## config.mk

```make
export PLATFORM = ihp-sg13g2
export DESIGN_NAME = rand_collect
export DESIGN_NICKNAME = d
export VERILOG_FILES = /design/src/rtl/rand_collect.sv
export SDC_FILE = /design/constraint.sdc
export NUM_CORES = 1
export LEC_CHECK = 0
export ABC_AREA = 0
export BUFFER_PORTS_ARGS = -buffer_cell sg13g2_buf_2
export CELL_PAD_IN_SITES_DETAIL_PLACEMENT = 0
export CELL_PAD_IN_SITES_GLOBAL_PLACEMENT = 1
export CORE_UTILIZATION = 40
export CTS_CLUSTER_SIZE = 8
export DETAILED_ROUTE_END_ITERATION = 8
export PLACE_DENSITY_LB_ADDON = 0.1
export SLEW_MARGIN = 30
export SYNTH_ARGS = -nofsm -noshare
export SYNTH_HDL_FRONTEND = slang
export SYNTH_SLANG_ARGS = --single-unit
```

## constraint.sdc

```tcl
create_clock -name clk -period 2.8 [get_ports clk]
set_clock_uncertainty 0.05 [all_clocks]
set_input_delay 0.7 -clock clk [delete_from_list [all_inputs] [get_ports clk]]
set_output_delay 0.7 -clock clk [all_outputs]
set_load 0.02 [all_outputs]
```

## src/rtl/rand_collect.sv

```systemverilog
// rand_collect: buffers an unthrottled random-word stream in a small FIFO and
// reports XOR checksum, unsigned max and drop flag for every BATCH input words.
module rand_collect #(
   parameter int DEPTH = 4,
   parameter int BATCH = 256
) (
   input  logic        clk,
   input  logic        rst_n,
   input  logic        in_valid,
   input  logic [31:0] in_data,
   input  logic        out_ready,
   output logic        out_valid,
   output logic [31:0] out_data,
   output logic        rep_valid,
   output logic [31:0] rep_checksum,
   output logic [31:0] rep_max,
   output logic        rep_ovf
);
   localparam int AW = $clog2(DEPTH);
   localparam int CW = $clog2(BATCH) + 1;
   localparam logic [AW:0] FULL = (AW + 1)'(DEPTH);
   typedef enum logic [1:0] {IDLE, COLLECT, REPORT} state_t;
   logic [31:0] mem [DEPTH];
   logic [AW-1:0] wr_ptr, rd_ptr;
   logic [AW:0] count;
   logic push, pop, drop;
   state_t state, state_d;
   logic [CW-1:0] cnt, cnt_d;
   logic [31:0] chk, chk_d, mx, mx_d;
   logic ovf, ovf_d, fresh, clr, last;
   assign out_valid = count != '0;
   assign out_data = mem[rd_ptr];
   assign pop = out_valid && out_ready;
   assign push = in_valid && (count != FULL || pop);
   assign drop = in_valid && !push;
   assign rep_valid = state == REPORT;
   always_ff @(posedge clk)
      if (push) mem[wr_ptr] <= in_data;
   always_ff @(posedge clk) begin
      if (!rst_n) begin
         wr_ptr <= '0;
         rd_ptr <= '0;
         count <= '0;
      end else begin
         wr_ptr <= wr_ptr + AW'(push);
         rd_ptr <= rd_ptr + AW'(pop);
         count <= count + (AW + 1)'(push) - (AW + 1)'(pop);
      end
   end
   // A batch starts on any word seen outside COLLECT; dropped words still count.
   always_comb begin
      fresh = in_valid && state != COLLECT;
      clr = !in_valid && state == REPORT;
      last = in_valid && (fresh ? (BATCH == 1) : (cnt == CW'(BATCH - 1)));
      cnt_d = clr ? '0 : fresh ? CW'(1) : cnt + CW'(in_valid);
      chk_d = clr ? '0 : fresh ? in_data : in_valid ? chk ^ in_data : chk;
      mx_d = clr ? '0 : (fresh || (in_valid && in_data > mx)) ? in_data : mx;
      ovf_d = clr ? 1'b0 : fresh ? drop : ovf | drop;
      state_d = last ? REPORT : in_valid ? COLLECT : clr ? IDLE : state;
   end
   always_ff @(posedge clk) state <= !rst_n ? IDLE : state_d;
   always_ff @(posedge clk) begin
      if (!rst_n) begin
         cnt <= '0;
         chk <= '0;
         mx <= '0;
         ovf <= 1'b0;
         rep_checksum <= '0;
         rep_max <= '0;
         rep_ovf <= 1'b0;
      end else begin
         cnt <= cnt_d;
         chk <= chk_d;
         mx <= mx_d;
         ovf <= ovf_d;
         if (last) begin
            rep_checksum <= chk_d;
            rep_max <= mx_d;
            rep_ovf <= ovf_d;
         end
      end
   end
endmodule

```

==> results of run 1 <==
-- path summary, 6_finish.rpt --
path	startpoint	end	cells past startpoint
worst max register to register	mx[28]	mx[3]	11
worst max-delay path	in_data[26]	mx[3]	12
worst min-delay path	mem[2][17]	mem[2][17]	2
worst min register to register	mem[2][17]	mem[2][17]	2
-- worst max-delay path, delay by kind of cell --
family	cells	cell delay [ns]
AND/OR/NAND/NOR	3	0.75
buffers and inverters	5	0.52
AO/OA/AOI/OAI	4	0.56
-- kinds of logic (layout without fill, tap and decap cells) --
family,Yosys count,after routing,synth area share
and+or+nand+nor,450,450,0.1542
AOI/OAI and AO/OA,315,315,0.1216
DFF,276,276,0.5188
buffers and inverters,215,446,0.08173
muxes,118,118,0.1067
xor gates and xnor gates,30,30,0.01671
other,1,276,0.0002785
-- placed cells by master, fill, tap and decap left out, drive strengths merged --
cell type  instances
nand3b            36
xor2              17
or4                2
nor2b             12
mux4              32
and3               2
a21o               2
and2              28
a221oi            44
inv               68
nand2b            26
dfrbpq           276
or2                1
nand4              6
a21oi             80
and4               3
nor2              57
nor4               5
a22oi             34
nand2            157
o21ai            155
mux2              86
nor3              10
xnor2             13
tiehi            276
or3               33
buf              378
nand3             72
-- state kept, by name, indices dropped and copies added, names as in the netlist --
| signal | flops |
|---|---|
| chk | 32 |
| cnt | 9 |
| count | 3 |
| mem | 128 |
| mx | 32 |
| ovf | 1 |
| rd_ptr | 2 |
| rep_checksum | 32 |
| rep_max | 32 |
| rep_ovf | 1 |
| state | 2 |
| wr_ptr | 2 |
-- metal layers --
layer,vias up,part of all wire,GRT usage
Metal2,4999,0.49,0.1832
Metal1,5904,-,-
Metal5,-,0.00041,0
Metal3,140,0.50,0.1516
Metal4,6,0.011,0
-- area by class of cell --
type	instances	share of cell area
tie cells	276	0.06434
clock buffers	49	0.06510
repair buffers	329	0.08963
flip-flops and latches	276	0.4343
clock inverters	1	0.0003497
inverters	67	0.01206
multi-input cells	913	0.3342
-- report_power, final --
group | switching [mW] | internal [mW]
Sequential | 0.228 | 6.14
Clock | 1.21 | 2.31
Combinational | 0.594 | 0.600
-- per-stage QoR --
step / std cells / total power [mW]
finish: 1911 / 11.08
global route: 1911 / 11.47
CTS: 1911 / 11.15
detailed placement: 1861 / 7.618
global placement: 1860 / 7.588
floorplan: 1680 / 7.251
-- Yosys cell counts (4+ instances only) --
master    count
o21ai_1     155
nor2_1       55
nand3_1      72
mux2_1       86
inv_1        65
buf_1        97
a21oi_1      79
nor2b_1      12
nand2b_1     26
mux4_1       32
buf_8         9
buf_4         4
nor3_1       10
buf_2        26
or3_1        33
a221oi_1     44
xnor2_1      13
nand2_1     157
nand3b_1     36
nor4_1        4
a22oi_1      34
xor2_1       17
dfrbpq_1    276
nand4_1       6
buf_16       12
and2_1       28
==> results.md, run 1 <==
* Placed cell areas at 29,100 um2
* # IOs at 135
* Initial antenna violation count at 0
* R2R Setup Slk at 0.62 ns
* DR WL Metal4 at 590 um
* Final GP Congestion at 0.4945
* Post-Syn Area per Cell at 18.55 um2
* 1st-iter DRT viols at 583
* Final worst slack at 0.4019 ns
* H-tree levels at 3
* Vias at 11,050
* Setup repair after global routing missed its margin: false
* Area of the multi-input gates at 10,410 um2
* Gr usage total at 0.08317
* PD cells at 355.9 nW/um2
* Final nets at 1,943
* Largest net degree at the start of global routing at 9
* Yosys cell types at 37
* CP peak stage delay at 0.26 ns
* Share of cells above drive strength 1 at 0.1198
* Post-Syn Area at 26,060 um2
* Hold Path Class: flop to flop
* Register Area at 13,520 um2
* Chip width at 290.3 um
* Area grow syn2layout at 19.45%
* Ys flop type: dfrbpq_1
* Die Height at 290.3 um
* CTS Buf Count at 44
* Fin crit share at 0.8565
* Drt total wl at 53,960 um
* Routed length per instance at 28.24 um
* Crit path time final at 2.398 ns
* CTS tree: done
* Clock transition at the registers of the reported paths at 0.03 ns
* Cell Chain, Critical Path: buf_2, inv_4, a221oi_1, nand4_1, nor4_2, and4_2, a21o_1, buf_8, buf_2, buf_1, o21ai_1, a21oi_1
* Slew headroom at 0.7327
* Area contributors post-synth: dfrbpq_1 52%, mux2_1 6.0%, o21ai_1 5.4%
* I/O Buffers at 134
* Utilization after layout at 0.4823
* VDD IR max at 0.006111 V
* Post-route ant nets at 0
* Drt drc at 0
* Number of global-route vias before repair at 11,560
* Setup TNS at 0 ns
* Yosys warns at 1
* Max frequency at 417.0 MHz
* Post-DP HPWL at 42,520 um
* Max Cap Viol at 0
* WS Path Type: primary input to flop
* Post-cts resize count at 0
* Outcome: complete, no violations
* CP Launch Type: primary input
* Clk sink count at 276
* Post-CTS Setup Bufs at 0
* Clk root buf: buf_8
* Slowest cell on crit path: nand4_1
* P_leak at 2246 nW
* First-pass GRT wire length at 82,120 um
* Hold Buf Count CTS at 0
* Post-synth top area share at 0.5188
* WP data required at 2.93 ns
* Die area at 84,250 um2
* CORE AREA at 64,550 um2
* Ant diodes at 0
* Final Hold Vio Count at 0
* Metal3 wire length at 26,820 um
* Final slew viol count at 0
* Number of fill cells at 3,788
* Sequential-to-total area share from yosys stat at 0.5188
* WL Metal2 at 26,540 um
* Worst Hold Slack at 0.2319 ns
* Crit path DAT at 2.53 ns
* Placement Setup Slack at 0.08151 ns
* Synth Register Bits at 276
* Endpoint class of the critical path: flop
* Via density at 5.782
* Cell area after layout at 31,130 um2
* Worst-Skew Late Latency at 0.31 ns
* First-pass iteration count of the detailed router at 5
* Slew @ Worst Pin at 0.6703 ns
* Crit Path Max Fanout at 8
* Final setup fails at 0
* Most frequent CP cell: buf_2
* Clock buffer depth at 3
* Std cell rows at 67
* Mapped Cells at 1,405
* Post-synth top area cell: dfrbpq_1
* Grt ovf at 0
* Starting Density at 0.4038
* Max-fanout violation count at 0
* Well Taps at 0
No activity file was read; power rests on OpenSTA's default activity.
==> inputs of run 2 (changes only) <==
--- a/config.mk
+++ b/config.mk
@@ -9,7 +9,8 @@
 export BUFFER_PORTS_ARGS = -buffer_cell sg13g2_buf_2
 export CELL_PAD_IN_SITES_DETAIL_PLACEMENT = 0
 export CELL_PAD_IN_SITES_GLOBAL_PLACEMENT = 1
-export CORE_UTILIZATION = 40
+export CORE_UTILIZATION = 30
+export CTS_BUF_LIST = sg13g2_buf_4
 export CTS_CLUSTER_SIZE = 8
 export DETAILED_ROUTE_END_ITERATION = 8
 export PLACE_DENSITY_LB_ADDON = 0.1
==> results.md, run 2 (synthesis results as in run 1) <==
* Post-cts resize count at 0 (unchanged)
* Post-CTS Setup Bufs at 0 (unchanged)
* Via density at 5.612 (-2.9%)
* Gr usage total at 0.07133 (-0.01184)
* Share of cells above drive strength 1 at 0.1297 (+0.009825)
* P_int at 7.604 mW (-16%)
* Routed length per instance at 30.19 um (+6.9%)
* First-pass GRT wire length at 88,070 um (+7.3%)
* Comb power frac at 0.127 (+0.019)
* Chip width at 329.8 um (+14%)
* Drt drc at 0 (unchanged)
* Crit path DAT at 1.60 ns (-0.93 ns)
* P_leak at 3563 nW (+59%)
* Commonest non-fill, non-tap cells in the layout: 276 x dfrbpq_1, 276 x tiehi, 160 x buf_1
* Worst-Skew Late Latency at 0.44 ns (+0.13 ns)
* H-tree levels at 3 (unchanged)
* Clock buffer depth at 3 (unchanged)
* Std cell rows at 77 (+15%)
* Critical path's top delay family: buffers and inverters
* Crit Path Max Fanout at 8 (unchanged)
* Final slew viol count at 0 (unchanged)
* Outcome: complete, no violations
* Clk root buf: buf_4
* Max reg flops at 128 (unchanged)
* Buf/Inv on CP at 3 (-2)
* Max frequency at 426.2 MHz (+2.2%)
* Final GP Congestion at 0.4788 (-3.2%)
* Clk network pwr share at 0.207 (-0.111)
* I/O Buffers at 134 (unchanged)
* Die area at 108,700 um2 (+29%)
* Fin crit share at 0.8379 (-0.01855)
* Levels on crit path at 4 (-8)
* Post-DP HPWL at 46,270 um (+8.8%)
* Clk sink count at 276 (unchanged)
* Final nets at 1,967 (+1.2%)
* Largest register by flop count: mem
* Number of fill cells at 5,603 (+48%)
* PD cells at 314.0 nW/um2 (-12%)
* Hold Path Class: flop to flop
* Final Hold Vio Count at 0 (unchanged)
* First-pass iteration count of the detailed router at 4 (-1)
* Largest net degree at the start of global routing at 9 (unchanged)
* Endpoint class of the critical path: output port
* Well Taps at 0 (unchanged)
* Crit path time final at 2.346 ns (-0.05194 ns)
* Max-fanout violation count at 0 (unchanged)
* VDD IR max at 0.008178 V (+34%)
* Setup repair after global routing missed its margin: false
* CP peak stage delay at 0.38 ns (+0.12 ns)
* R2R cell count at 11 (unchanged)
* Max Cap Viol at 0 (unchanged)
* Vias at 10,990 (-0.50%)
* WP data required at 2.05 ns (-0.88 ns)
* Total power at 9.514 mW (-14%)
* Ant diodes at 0 (unchanged)
* Slew headroom at 0.7290 (-0.003663)
* Drt total wl at 59,130 um (+9.6%)
* Number of global-route vias before repair at 11,920 (+3.2%)
* Slew @ Worst Pin at 0.6795 ns (+0.009183 ns)
* Post-route ant nets at 0 (unchanged)
* Initial antenna violation count at 0 (unchanged)
* Setup TNS at 0 ns (unchanged)
* 1st-iter DRT viols at 500 (-14%)
* Die Height at 329.8 um (+14%)
* Slowest cell on crit path: dfrbpq_1
* Hold Path Stages at 2 (unchanged)
* P_sw at 1.906 mW (-6.3%)
* CORE AREA at 85,640 um2 (+33%)
* Hold Buf Count CTS at 0 (unchanged)
* Sequential power share at 0.666 (+0.092)
* Clock transition at the registers of the reported paths at 0.04 ns (about the same)
* CTS Buf Count at 64 (+45%)
* CTS tree: done
* # IOs at 135 (unchanged)
* CP Launch Type: flop
* Starting Density at 0.3043 (-0.09944)
* Cell Chain, Critical Path: buf_8, buf_1, mux4_1, buf_2
* WS Path Type: flop to output port
* Grt ovf at 0 (unchanged)
* Final setup fails at 0 (unchanged)
* Switching fraction of total power at 0.2004 (+0.01670)
* Area grow syn2layout at 16.24%
run 2: final timing paths:
kind              startpoint      endpoint  slack [ns]
setup / recovery   rd_ptr[0]  out_data[10]        0.45
hold / removal     mem[3][2]     mem[3][2]        0.24
setup reg to reg      mx[28]   rep_max[26]        0.70
hold reg to reg    mem[3][2]     mem[3][2]        0.24
run 2: final cells by class:
type / instances / area [um2] / share of cell area
multi-input combinational: 913 / 10410 / 0.3435
tie: 276 / 2003 / 0.06612
clock inverter: 29 / 181.4 / 0.005989
sequential: 276 / 13520 / 0.4463
timing repair buffer: 333 / 2867 / 0.09462
clock buffer: 65 / 943.5 / 0.03114
inverter: 67 / 375.6 / 0.01240
run 2: power groups by stage:
stage                     Clock, mW  Combinational, mW  Sequential [mW]
after CTS                      2.03               1.23             6.35
after global routing           2.20               1.34             6.39
final                          1.97               1.21             6.34
after global placement            0               1.21             6.41
after floorplan                   0              0.940             6.31
after detailed placement          0               1.22             6.42
run 2: stage by stage:
| step | instance area (um2) | worst slack (ns) | cells | util | hold slack (ns) |
|---|---|---|---|---|---|
| after floorplan | 28060 | 0.6083 | 1680 | - | 0.2122 |
| after global placement | 29170 | 0.1373 | 1865 | 0.3406 | 0.2213 |
| after detailed placement | 29170 | 0.09931 | 1865 | 0.3406 | 0.2260 |
| after CTS | 30300 | 0.3507 | 1959 | 0.3538 | 0.2383 |
| after global routing | 30300 | 0.2617 | 1959 | 0.3538 | 0.2545 |
| final | 30300 | 0.4539 | 1959 | 0.3538 | 0.2378 |
run 2: layer usage:
| metal | GRT usage | share of wire | wire [um] | vias to the layer above |
|---|---|---|---|---|
| Metal2 | 0.1548 | 0.49 | 29150 | 4927 |
| Metal4 | 0.0004293 | 0.0078 | 459 | 0 |
| Metal1 | - | - | - | 5979 |
| Metal3 | 0.1313 | 0.50 | 29520 | 88 |
| Metal5 | 0 | 0 | 0 | - |
run 2: tightest hold or removal path: stages (launching register included):
cell and delay (ns):
dfrbpq_1 0.18, nand2_1 0.04, o21ai_1 0.04
==> inputs of run 3 (changes only) <==
==> constraint.sdc (replaced) <==
create_clock -name clk -period 2.25 [get_ports clk]
set_clock_uncertainty 0.05 [all_clocks]
set_input_delay 0.5625 -clock clk [delete_from_list [all_inputs] [get_ports clk]]
set_output_delay 0.5625 -clock clk [all_outputs]
set_load 0.02 [all_outputs]
==> results.md, run 3 (synthesis results as in run 1) <==
* Outcome: finished, violations left
* Violated checks: max-fanout violations
* Drt drc at 0 (unchanged)
* Commonest non-fill, non-tap cells in the layout: 276 x dfrbpq_1, 276 x tiehi, 189 x buf_1
* I/O Buffers at 134 (unchanged)
* WS Path Type: flop to output port
* Hold_sp: mem[1][2]
* Clock buffer depth at 3 (unchanged)
* Largest net degree at the start of global routing at 17 (+8)
* Largest register by flop count: mem
* Fin crit share at 0.9446
* Clk root buf: buf_4
* P_int at 9.755 mW (+28%)
* Clk sink count at 276 (unchanged)
* Die area at 108,700 um2 (unchanged)
* Crit path DAT at 1.51 ns (-0.09 ns)
* Final nets at 2,044 (+3.9%)
* Clock transition at the registers of the reported paths at 0.04 ns (about the same)
* Final worst slack at 0.1245 ns (-0.3293 ns)
* Number of global-route vias before repair at 12,100 (+1.5%)
* Std cell rows at 77 (unchanged)
* Endpoint class of the critical path: output port
* Final Hold Vio Count at 0 (unchanged)
* Number of fill cells at 5,548 (-0.98%)
* First-pass iteration count of the detailed router at 4 (unchanged)
* Hold Buf Count CTS at 0 (unchanged)
* Placement Setup Slack at -0.2693 ns (-0.3686 ns)
* Crit path from: rd_ptr[0]
* Crit path time final at 2.125 ns
* Area grow syn2layout at 20.11%
* 1st-iter DRT viols at 460 (-8.0%)
* Sequential power share at 0.649 (-0.017)
* P_sw at 2.377 mW (+25%)
* Gr usage total at 0.07066 (-0.0006711)
* P_leak at 3522 nW (-1.1%)
* Worst Hold Slack at 0.2339 ns (-0.003838 ns)
* # IOs at 135 (unchanged)
* CORE AREA at 85,640 um2 (unchanged)
* Max-fanout violation count at 1 (+1)
* Via density at 5.494 (-2.1%)
* Hold Path Class: flop to flop
* Switching fraction of total power at 0.1959 (-0.004492)
* PD cells at 387.7 nW/um2 (+23%)
* Slew headroom at 0.8663 (+0.1373)
* H-tree levels at 4 (+1)
* First-pass GRT wire length at 87,190 um (-1.0%)
* Chip width at 329.8 um (unchanged)
* Max frequency at 470.5 MHz
* Crit Path Max Fanout at 8 (unchanged)
* Clk network pwr share at 0.223 (+0.016)
* RR Startpoint: mx[28]
* Vias at 11,200 (+1.8%)
* Die Height at 329.8 um (unchanged)
* Setup TNS at 0 ns (unchanged)
* Drt total wl at 58,280 um (-1.5%)
* Well Taps at 0 (unchanged)
* CP Launch Type: flop
* Max Cap Viol at 0 (unchanged)
* Ant diodes at 0 (unchanged)
* Share of cells above drive strength 1 at 0.1482 (+0.01853)
* Worst-Skew Late Latency at 0.48 ns (+0.04 ns)
* CTS tree: done
* VDD IR max at 0.005914 V (-28%)
* Final setup fails at 0 (unchanged)
* Post-route ant nets at 0 (unchanged)
* Max reg flops at 128 (unchanged)
* Initial antenna violation count at 0 (unchanged)
* Starting Density at 0.3043 (unchanged)
* Comb power frac at 0.128 (about the same)
* Setup repair after global routing missed its margin: true
* Grt ovf at 0 (unchanged)
* Final GP Congestion at 0.4784 (about the same)
* CTS Buf Count at 74 (+16%)
* Routed length per instance at 28.59 um (-5.3%)
* Post-DP HPWL at 45,770 um (-1.1%)
* WP data required at 1.64 ns (-0.41 ns)
* Slew @ Worst Pin at 0.3353 ns (-0.3442 ns)
* Final slew viol count at 0 (unchanged)
run 3: stage by stage:
stage	power (mW)	std cells	instance area (um2)	utilization
3_3_place_gp	9.520	1930	29960	0.3498
6_report	12.14	2038	31310	0.3655
2_1_floorplan	9.024	1680	28060	-
5_1_grt	12.69	2038	31310	0.3655
3_5_place_dp	9.541	1932	29970	0.3500
4_1_cts	12.24	2038	31300	0.3655
run 3: final timing paths:
| check | slack, ns | cells past startpoint | endpoint |
|---|---|---|---|
| max | 0.12 | 3 | out_data[20] |
| min | 0.23 | 2 | mem[1][2] |
| max reg2reg | 0.24 | 12 | rep_max[30] |
| min reg2reg | 0.23 | 2 | mem[1][2] |
run 3: timing repair:
item                                    in CTS  in global routing
setup buffers                                0                  0
endpoints found under the setup margin       0                 26
resized for setup                            0                  2
run 3: power groups by stage:
| stage | logic (mW) | registers [mW] | clock network (mW) |
|---|---|---|---|
| floorplan | 1.17 | 7.85 | 0 |
| global placement | 1.56 | 7.96 | 0 |
| detailed placement | 1.57 | 7.97 | 0 |
| CTS | 1.57 | 7.89 | 2.77 |
| global route | 1.72 | 7.94 | 3.02 |
| finish | 1.55 | 7.88 | 2.71 |
run 3: worst max-delay path, cell delays in order (launching register included):
cell and delay, ns:
dfrbpq_1 0.33, buf_2 0.29, mux4_1 0.31, buf_2 0.11
run 3: routing by layer:
layer   share of wire  track usage  up-vias  wire length [um]
Metal4         0.0077            0        2               451
Metal2           0.50       0.1562     4997             28930
Metal5         0.0010            0        -                59
Metal3           0.49       0.1281       74             28830
Metal1              -            -     6124                 -
run 3: cell type report:
type                    instances  area, um2  share of cell area
inverters                      67      375.6             0.01200
repair buffers                400       3676              0.1174
clock buffers                  81       1176             0.03756
tie cells                     276       2003             0.06399
multi-input cells             913      10410              0.3324
flip-flops and latches        276      13520              0.4319
clock inverters                25      148.8            0.004753
